## config.mk

```make
export PLATFORM = asap7
export DESIGN_NAME = dual_input_debouncer_flat
export DESIGN_NICKNAME = d
export VERILOG_FILES = /design/src/rtl/dual_input_debouncer_pkg.sv /design/src/rtl/dual_input_debouncer_if.sv /design/src/rtl/dual_input_debouncer_channel.sv /design/src/rtl/dual_input_debouncer.sv /design/src/flat_wrapper.sv
export SDC_FILE = /design/constraint.sdc
export NUM_CORES = 1
export LEC_CHECK = 0
export BUFFER_PORTS_ARGS = -buffer_cell BUFx3_ASAP7_75t_R
export CAP_MARGIN = 0
export CORE_UTILIZATION = 45
export CORNER = BC
export DETAILED_ROUTE_END_ITERATION = 10
export PLACE_DENSITY_LB_ADDON = 0.08
export SYNTH_ARGS = -nofsm -noshare
export SYNTH_HDL_FRONTEND = slang
export SYNTH_HIERARCHICAL = 1
export SYNTH_MINIMUM_KEEP_SIZE = 0
export SYNTH_SLANG_ARGS = --single-unit
```

## constraint.sdc

```tcl
# times in ps, capacitances in fF
create_clock -name clk -period 150 [get_ports clk]
set_clock_uncertainty 5 [all_clocks]
set_input_delay 7.5 -clock clk [delete_from_list [all_inputs] [get_ports clk]]
set_output_delay 7.5 -clock clk [all_outputs]
set_load 1 [all_outputs]
```

## src/rtl/dual_input_debouncer_pkg.sv

```systemverilog
// rtl/dual_input_debouncer_pkg.sv - shared constants and width helper for the debouncer
package dual_input_debouncer_pkg;

    localparam int DEFAULT_DEBOUNCE_CYCLES = 4;

    // Counter only needs to reach DEBOUNCE_CYCLES-1; keep at least one bit.
    function automatic int cnt_width(input int cycles);
        return (cycles > 1) ? $clog2(cycles) : 1;
    endfunction

endpackage

```

## src/rtl/dual_input_debouncer_if.sv

```systemverilog
// rtl/dual_input_debouncer_if.sv - raw inputs and conditioned outputs of the debouncer
interface dual_input_debouncer_if;
    logic a_raw;
    logic b_raw;
    logic a_clean;
    logic b_clean;
    logic a_rise;
    logic a_fall;
    logic b_rise;
    logic b_fall;
    logic settled;

    modport master (
        output a_raw, b_raw,
        input  a_clean, b_clean, a_rise, a_fall, b_rise, b_fall, settled
    );

    modport slave (
        input  a_raw, b_raw,
        output a_clean, b_clean, a_rise, a_fall, b_rise, b_fall, settled
    );
endinterface

```

## src/rtl/dual_input_debouncer_channel.sv

```systemverilog
// rtl/dual_input_debouncer_channel.sv - one synchronizer + counter + clean level channel
module debounce_channel
    import dual_input_debouncer_pkg::*;
#(
    parameter int DEBOUNCE_CYCLES = DEFAULT_DEBOUNCE_CYCLES
) (
    input  logic clk,
    input  logic rst,
    input  logic raw,
    output logic clean,
    output logic rise,
    output logic fall,
    output logic cnt_zero
);

    localparam int CNT_W = cnt_width(DEBOUNCE_CYCLES);
    localparam logic [CNT_W-1:0] CNT_LAST = CNT_W'(DEBOUNCE_CYCLES - 1);

    logic             sync1;
    logic             sync2;
    logic [CNT_W-1:0] cnt;

    always_ff @(posedge clk) begin
        if (rst) begin
            sync1 <= 1'b0;
            sync2 <= 1'b0;
            cnt   <= '0;
            clean <= 1'b0;
            rise  <= 1'b0;
            fall  <= 1'b0;
        end else begin
            sync1 <= raw;
            sync2 <= sync1;
            rise  <= 1'b0;
            fall  <= 1'b0;
            // Any return to the clean level restarts the qualification window.
            if (sync2 == clean) begin
                cnt <= '0;
            end else if (cnt == CNT_LAST) begin
                cnt   <= '0;
                clean <= sync2;
                rise  <= sync2;
                fall  <= ~sync2;
            end else begin
                cnt <= cnt + 1'b1;
            end
        end
    end

    assign cnt_zero = (cnt == '0);

endmodule

```

## src/rtl/dual_input_debouncer.sv

```systemverilog
// rtl/dual_input_debouncer.sv - two independent debounce channels plus a settled flag
module dual_input_debouncer
    import dual_input_debouncer_pkg::*;
#(
    parameter int DEBOUNCE_CYCLES = DEFAULT_DEBOUNCE_CYCLES
) (
    input logic                  clk,
    input logic                  rst,
    dual_input_debouncer_if.slave bus
);

    logic a_cnt_zero;
    logic b_cnt_zero;

    debounce_channel #(.DEBOUNCE_CYCLES(DEBOUNCE_CYCLES)) u_chan_a (
        .clk      (clk),
        .rst      (rst),
        .raw      (bus.a_raw),
        .clean    (bus.a_clean),
        .rise     (bus.a_rise),
        .fall     (bus.a_fall),
        .cnt_zero (a_cnt_zero)
    );

    debounce_channel #(.DEBOUNCE_CYCLES(DEBOUNCE_CYCLES)) u_chan_b (
        .clk      (clk),
        .rst      (rst),
        .raw      (bus.b_raw),
        .clean    (bus.b_clean),
        .rise     (bus.b_rise),
        .fall     (bus.b_fall),
        .cnt_zero (b_cnt_zero)
    );

    // Derived only from counter state, never from the raw inputs.
    assign bus.settled = a_cnt_zero & b_cnt_zero;

endmodule

```

## src/flat_wrapper.sv

```systemverilog
// flat-port wrapper written by rule: the top's interface ports become plain ports
module dual_input_debouncer_flat import dual_input_debouncer_pkg::*;
#(
    parameter int DEBOUNCE_CYCLES = DEFAULT_DEBOUNCE_CYCLES
)
  (clk, rst, bus_a_raw, bus_b_raw, bus_a_clean, bus_b_clean, bus_a_rise, bus_a_fall, bus_b_rise, bus_b_fall, bus_settled);
  dual_input_debouncer_if bus_i ();
  input logic clk;
  input logic rst;
  input wire logic [$bits(bus_i.a_raw)-1:0] bus_a_raw;
  input wire logic [$bits(bus_i.b_raw)-1:0] bus_b_raw;
  output wire logic [$bits(bus_i.a_clean)-1:0] bus_a_clean;
  output wire logic [$bits(bus_i.b_clean)-1:0] bus_b_clean;
  output wire logic [$bits(bus_i.a_rise)-1:0] bus_a_rise;
  output wire logic [$bits(bus_i.a_fall)-1:0] bus_a_fall;
  output wire logic [$bits(bus_i.b_rise)-1:0] bus_b_rise;
  output wire logic [$bits(bus_i.b_fall)-1:0] bus_b_fall;
  output wire logic [$bits(bus_i.settled)-1:0] bus_settled;
  assign bus_i.a_raw = bus_a_raw;
  assign bus_i.b_raw = bus_b_raw;
  assign bus_a_clean = bus_i.a_clean;
  assign bus_b_clean = bus_i.b_clean;
  assign bus_a_rise = bus_i.a_rise;
  assign bus_a_fall = bus_i.a_fall;
  assign bus_b_rise = bus_i.b_rise;
  assign bus_b_fall = bus_i.b_fall;
  assign bus_settled = bus_i.settled;
  dual_input_debouncer #(.DEBOUNCE_CYCLES(DEBOUNCE_CYCLES)) u_core (.clk(clk), .rst(rst), .bus(bus_i));
endmodule
```

* Yosys cells after proc, flatten, opt, wreduce, memory -nomap -nowiden
Cells that the tools add are included.
Widths: inputs -> output; s select.
** Cells by class
- Eq/ne operators :: 4
- $add $sub $neg :: 2
- Reductions and logical operators :: 8
- Bitwise gates (word level) :: 7
** Operator list (count)
- $reduce_or 3->1 :: 4
- $not 1->1 :: 6
- $add 2x1->2 const B :: 2
- $eq 2x2->1 const B :: 2
- $logic_not 2->1 :: 2
- $reduce_and 2->1 :: 2
- $eq 1x1->1 :: 2
- $and 1x1->1 :: 1
** Word-level totals
- Bits of input ports :: 4
- Register bits :: 14

* Depth between registers and ports, before layout
Gate-level depths: netlist of run 1.
- Depth in word-level cells :: 3
- Mapped depth :: 3
- Mapped depth without buffers :: 2

* Hierarchy
The synthesis of run 1 kept the hierarchy.
** By module, submodules not included
- debounce_channel :: sequential area each 2.041 µm², cells an instance 26, instances 2, area each 3.835 µm²
- dual_input_debouncer :: sequential area each 0.000 µm², cells an instance 1, instances 1, area each 0.146 µm²

* Worst setup path before layout of run 1
Ideal clock, no wire load.
- Path kind :: reg-to-reg
- Start :: reg u_core.u_chan_a.clean
- End :: reg u_core.u_chan_a.cnt[0]
- Period minus slack after synthesis :: 110.1 ps
- Data arrival time :: 89.8 ps
- Slack :: 39.9 ps
- Stages on the path, launching flop included :: 3
- Required time :: 129.7 ps
- Buffers on the path :: 0
- Path through :: DFFHQNx1 -> XOR2x2 -> AND3x1
** Between the ends
- Cells in the longest elaborated chain, start to end :: 2
** Ends and longest elaborated chain
- start, declared :: line dual_input_debouncer_channel.sv:10 : output logic clean,
- start signal, assigned :: line dual_input_debouncer_channel.sv:41 : clean <= sync2;
- $eq 1x1->1 :: line dual_input_debouncer_channel.sv:37 : if (sync2 == clean) begin
- $reduce_or 3->1 (no source line)
- end signal, assigned :: line dual_input_debouncer_channel.sv:45 : cnt <= cnt + 1'b1;
- end, declared :: line dual_input_debouncer_channel.sv:21 : logic [CNT_W-1:0] cnt;
No other way between the ends.
A chain may end at the register's enable or synchronous reset.

* Worst setup path after layout of run 1
- Start :: reg u_core.u_chan_a.cnt[0]
- End :: out bus_settled
** Between the ends
- Cells in the longest elaborated chain, start to end :: 2
** Ends and longest elaborated chain
- $logic_not 2->1 :: line dual_input_debouncer_channel.sv:50 : assign cnt_zero = (cnt == '0);
- named net u_core.a_cnt_zero :: line dual_input_debouncer.sv:12 : logic a_cnt_zero;
- $and 1x1->1 :: line dual_input_debouncer.sv:36 : assign bus.settled = a_cnt_zero & b_cnt_zero;
- end, declared :: line flat_wrapper.sv:18 : output wire logic [$bits(bus_i.settled)-1:0] bus_settled;
The timed path passes the listed nets, and every way through them passes these cells.

==> results of run 1 <==
cell families after synthesis:
family / share of synthesized area, %
xor+xnor: 8.58
flops: 52.2
buf+inv: 9.33
simple gates: 23.9
compound gates: 5.97
state kept, by name, indices dropped and copies added (netlist names):
signal and count:
u_core/u_chan_a/cnt 2, u_core/u_chan_b/cnt 2, u_core/u_chan_a/clean 1, u_core/u_chan_a/fall 1, u_core/u_chan_a/rise 1, u_core/u_chan_a/sync1 1
u_core/u_chan_a/sync2 1, u_core/u_chan_b/clean 1, u_core/u_chan_b/fall 1, u_core/u_chan_b/rise 1, u_core/u_chan_b/sync1 1, u_core/u_chan_b/sync2 1
how the worst max path moves through the flow:
stage	startpoint	endpoint	slack, ps	depth (start not counted)
2_1_floorplan	u_core/u_chan_a/clean	u_core/u_chan_a/cnt[0]	40	2
3_3_place_gp	u_core/u_chan_a/cnt[0]	bus_settled	35	3
3_5_place_dp	u_core/u_chan_a/cnt[0]	bus_settled	35	3
4_1_cts	u_core/u_chan_a/cnt[0]	bus_settled	0.2	3
5_1_grt	u_core/u_chan_a/cnt[0]	bus_settled	0.3	3
6_report	u_core/u_chan_a/cnt[0]	bus_settled	4	3
power by group through the flow:
stage,clock [mW],sequential (mW),combinational (mW)
final,0.0693,0.145,0.0163
after global routing,0.0754,0.145,0.0169
after CTS,0.0700,0.145,0.0163
after detailed placement,0,0.150,0.0129
after global placement,0,0.150,0.0130
after floorplan,0,0.149,0.0104
cells in the final DEF, fill, tap and decap left out:
cell / instances
AND2x2: 4
OAI21x1: 2
DFFHQNx2: 2
OA211x2: 2
BUFx2: 9
NOR3x1: 2
XOR2x1: 2
BUFx3: 10
INVx1: 10
NOR2x1: 2
DFFHQNx1: 12
OR2x2: 2
AND3x1: 8
AND2x4: 1
XOR2x2: 2
layer usage:
layer | GRT usage [%] | part of all wire, % | wire [um]
M4 | 2.60 | 12 | 11
M5 | 2.43 | 3.4 | 3
M6 | 0 | 0 | 0
M2 | 7.40 | 42 | 37
M7 | 0 | 0 | 0
M3 | 5.53 | 40 | 36
tightest hold or removal path: stages:
cell and delay, ps:
BUFx2 10, BUFx3 11, BUFx2 12, AND2x2 13
layout make-up:
class / count / area (um^2) / area share [%]
Timing Repair Buffer: 16 / 1.31 / 13.2
Inverter: 10 / 0.437 / 4.39
Clock buffer: 3 / 0.219 / 2.20
Sequential cell: 14 / 4.11 / 41.3
Multi-Input combinational cell: 27 / 3.00 / 30.2
Tap cell: 30 / 0.875 / 8.78
per-stage QoR:
step                      cell area, um^2  total power [mW]  util (%)  worst slack [ps]  instances
after floorplan                      7.81             0.159         -              39.9         53
after global placement               9.27             0.163      55.8              35.5         91
after detailed placement             9.27             0.163      55.8              35.4         91
after CTS                            9.93             0.231      59.7             0.240        100
after global routing                 9.96             0.237      59.9             0.255        100
final                                9.96             0.231      59.9              4.11        100
repair_timing:
action                     4_1_cts  5_1_grt
hold buffers                     6        0
setup endpoints to repair        0        1
hold endpoints to repair         8        0
gates resized for setup          0        2
==> results_dict.tcl, run 1 <==
set metrics [dict create \
    status "complete, no violations" \
    syn-num-nets 57 \
    worst-setup-path-type "reg2out" \
    initial_core_util_pct 47.0 \
    switchingPower_uw 50.8 \
    async_reset_ff_share_pct 0 \
    cp.buffers_inverters 1 \
    cp_cell_sequence "AND2x2, AND2x4, BUFx3" \
    dieArea_um2 38.0 \
    swShare_pct 22.0 \
    track_usage_pct 3.56 \
    slew_headroom_pct 86.7 \
    wl_per_cell_um 0.890 \
    min_period_ps 146 \
    startpoint_type "flop" \
    p_clk_share_pct 30.0 \
    tns_ps 0 \
    crit_slowest_cell "DFFHQNx2" \
    portBuffers 10 \
    synth_ff_type "DFFHQNx1" \
    path_clk_slew_ps 18 \
    crit_family "flip-flops" \
    synth_top_area_share_pct 52.2 \
    root_buffer "BUFx2" \
    synth_common_cells "DFFHQNx1, INVx1, AND3x1, AND2x2" \
    powerDensity_mw_per_mm2 23200 \
    die_h_um 6.17 \
    r2r_start "u_core/u_chan_b/clean" \
    vias 429 \
    clock_latency_ps 30 \
    syn-cell-area_um2 7.82 \
    synth_area_leaders "DFFHQNx1, AND3x1, INVx1" \
    numCtsBuffers 3 \
    hp-class "in2reg" \
    yosysMostFrequentCell "DFFHQNx1" \
    end_kind "primary output" \
    comb_power_share_pct 7.1 \
    wl_um 89 \
    num-fill-cells 93 \
    reg2regPathDepth 2 \
    gp_congestion 0.478 \
    grt_max_degree 8 \
    avgSynthCellArea_um2 0.147 \
    core.rowCount 15 \
    leakage_nw 6.08 \
    cts_tree "done" \
    p_int_uw 180 \
    power_frac_seq_pct 62.9 \
    r2r_slack_ps 41 \
    grt_pass1_vias 422 \
    syn_to_final_growth_pct 27.4 \
    ys_types 13 \
    die-width_um 6.17 \
    maxCapViolations 0 \
    r2r-end "u_core/u_chan_b/cnt[1]" \
    min_to "u_core/u_chan_a/sync1" \
    first_pass_iters 2 \
    top_level_ports 11 \
    coreArea_um2 16.6 \
    synth-seq-area-share_pct 52.2 \
    drive_gt1_share_pct 45.7 \
    ys_warn_count 35 \
    diodes 0 \
    grt_pass1_wl_um 159 \
    setup-violations-final 0 \
    cts_max_path_buffers 2 \
    worst_pin_slew_ps 42.6 \
    drtIter0Drc 7 \
    synth_top_area_cell "DFFHQNx1" \
    vias_per_cell 4.29 \
    drt_drc_violations_left 0 \
    cp.arrival_ps 133 \
    worstHoldPathCells 4 \
    fmax_ghz 6.85 \
    drv_slew 0 \
    max_stage_delay_ps 55 \
    ys_seq_elements 14 \
    grt-ovfl-total 0 \
    hp-start "bus_a_raw" \
    vdd_drop_max_mv 5.07 \
    period_share_pct 97.3 \
    critPathRequiredTime_ps 138 \
    hpwl_um 69.3 \
    h-tree-depth 1 \
    rsz0062_at_grt "no" \
    ant_nets 0 \
    clock_sinks 14 \
    final_hold_viol_count 0 \
    syn_inst 53 \
    whs_ps 5.24 \
    cts_setup_buffers 0 \
    cp_max_fo 6 \
    final_nets 76 \
]
Note: power is estimated with default switching activity, not from simulation.
==> run 2: changes to the inputs <==
--- a/config.mk
+++ b/config.mk
@@ -7,10 +7,13 @@
 export LEC_CHECK = 0
 export BUFFER_PORTS_ARGS = -buffer_cell BUFx3_ASAP7_75t_R
 export CAP_MARGIN = 0
-export CORE_UTILIZATION = 45
+export CORE_AREA = 1 1 5.1 5.3
 export CORNER = BC
+export CTS_BUF_LIST = BUFx4_ASAP7_75t_R
 export DETAILED_ROUTE_END_ITERATION = 10
+export DIE_AREA = 0 0 6.1 6.3
 export PLACE_DENSITY_LB_ADDON = 0.08
+export REMOVE_ABC_BUFFERS = 1
 export SYNTH_ARGS = -nofsm -noshare
 export SYNTH_HDL_FRONTEND = slang
 export SYNTH_HIERARCHICAL = 1
==> run 2 against run 1 <==
Against the previous run:
- first-iteration DRC count shrank 57%
- power increased by 10%
- register-to-register slack about the same
==> results_dict.tcl, run 2 (synthesis gave the netlist of run 1 again) <==
set metrics [dict create \
    clock_sinks 14 \
    ant_nets 0 \
    diodes 0 \
    setup_ws_ps 3.48 \
    top_regs "u_core/u_chan_a/cnt x2, u_core/u_chan_b/cnt x2" \
    grt_pass1_wl_um 173 \
    period_share_pct 97.7 \
    mostFrequentLayoutCell "BUFx3" \
    tns_ps 0 \
    clock_latency_ps 37 \
    drt_drc_violations_left 0 \
    post-place-ws_ps 34.6 \
    path_clk_slew_ps 13 \
    vdd_drop_max_mv 6.17 \
    min_period_ps 147 \
    leakage_nw 6.91 \
    drive_gt1_share_pct 52.0 \
    root_buffer "BUFx4" \
    drv_slew 0 \
    fmax_ghz 6.83 \
    hp-class "in2reg" \
    coreArea_um2 16.4 \
    vias_per_cell 4.42 \
    gp_congestion 0.494 \
    end_kind "primary output" \
    worst_pin_slew_ps 32.2 \
    cts_tree "done" \
    die-width_um 6.10 \
    wl_um 94 \
    wl_per_cell_um 0.895 \
    num-fill-cells 98 \
    top_level_ports 11 \
    cts_max_path_buffers 2 \
    final_hold_viol_count 0 \
    vias 464 \
    postLayoutCoreUtil_pct 64.0 \
    final_area_um2 10.5 \
    portBuffers 10 \
    grt-ovfl-total 0 \
    dp.cells 91 \
    rsz0062_at_grt "no" \
    core.rowCount 15 \
    syn_to_final_growth_pct 34.3 \
    startpoint_type "flop" \
    slew_headroom_pct 89.9 \
    drtIter0Drc 3 \
    setup-violations-final 0 \
    grt_max_degree 8 \
    seqCellArea_um2 4.14 \
    final_cells 105 \
    worst-setup-path-type "reg2out" \
    cp_max_fo 5 \
    die_h_um 6.30 \
    h-tree-depth 1 \
    track_usage_pct 3.70 \
    cp.arrival_ps 134 \
    final_nets 81 \
    final_cell_mix "BUFx3, INVx1, DFFHQNx1, AND3x1, BUFx2" \
    initial_core_util_pct 47.6 \
    hpwl_um 70.6 \
    numCtsBuffers 3 \
    whs_ps 0.658 \
    status "complete, no violations" \
    multi_input_area_um2 3.00 \
    maxCapViolations 0 \
    place_area_um2 9.27 \
    dieArea_um2 38.4 \
    total_power_uw 255 \
    first_pass_iters 2 \
    critPathRequiredTime_ps 138 \
    powerDensity_mw_per_mm2 24300 \
    grt_pass1_vias 456 \
]
-- run 2: cell count changes in the layout (fill, tap and decap cells not counted), sizes merged --
cell  previous run  this run
BUF             19        24
-- run 2: repair_timing --
action / 4_1_cts / 5_1_grt
endpoints found under the setup margin: 1 / 1
setup buffers: 2 / 2
hold buffers: 7 / 0
resized for setup: 3 / 1
cloned: 0 / 0
endpoints found under the hold margin: 12 / 0
-- run 2: report_power, final --
part           internal (mW)  total [mW]  switching (mW)
Combinational         0.0115      0.0189         0.00737
Clock                 0.0480      0.0909          0.0430
Sequential             0.143       0.145         0.00162
Total                  0.203       0.255          0.0519
-- run 2: area by class of cell --
cell class | count | share of cell area (%)
inverters | 10 | 4.17
flip-flops and latches | 14 | 39.4
clock buffers | 3 | 2.92
multi-input cells | 27 | 28.6
repair buffers | 21 | 16.5
well taps | 30 | 8.33
-- run 2: routing by layer --
metal | up-vias | wire [um] | global-route usage (%)
M7 | - | 0 | 0
M3 | 26 | 39 | 6.10
M1 | 203 | - | -
M6 | 0 | 0 | 0
M5 | 0 | 4 | 2.72
M2 | 227 | 35 | 7.14
M4 | 8 | 14 | 2.64
-- run 2: worst max-delay path, stage by stage (launching register included) --
cell and delay [ps]:
DFFHQNx2 52, AND2x2 20, AND2x4 12, BUFx3 12
-- run 2: path summary, 6_finish.rpt --
check,slack (ps),cells after the start,end,startpoint
hold reg to reg,28,1,u_core/u_chan_a/sync2,u_core/u_chan_a/sync1
setup reg to reg,42,2,u_core/u_chan_a/cnt[1],u_core/u_chan_a/clean
setup / recovery,3,3,bus_settled,u_core/u_chan_b/cnt[1]
hold / removal,0.7,4,u_core/u_chan_a/sync2,rst
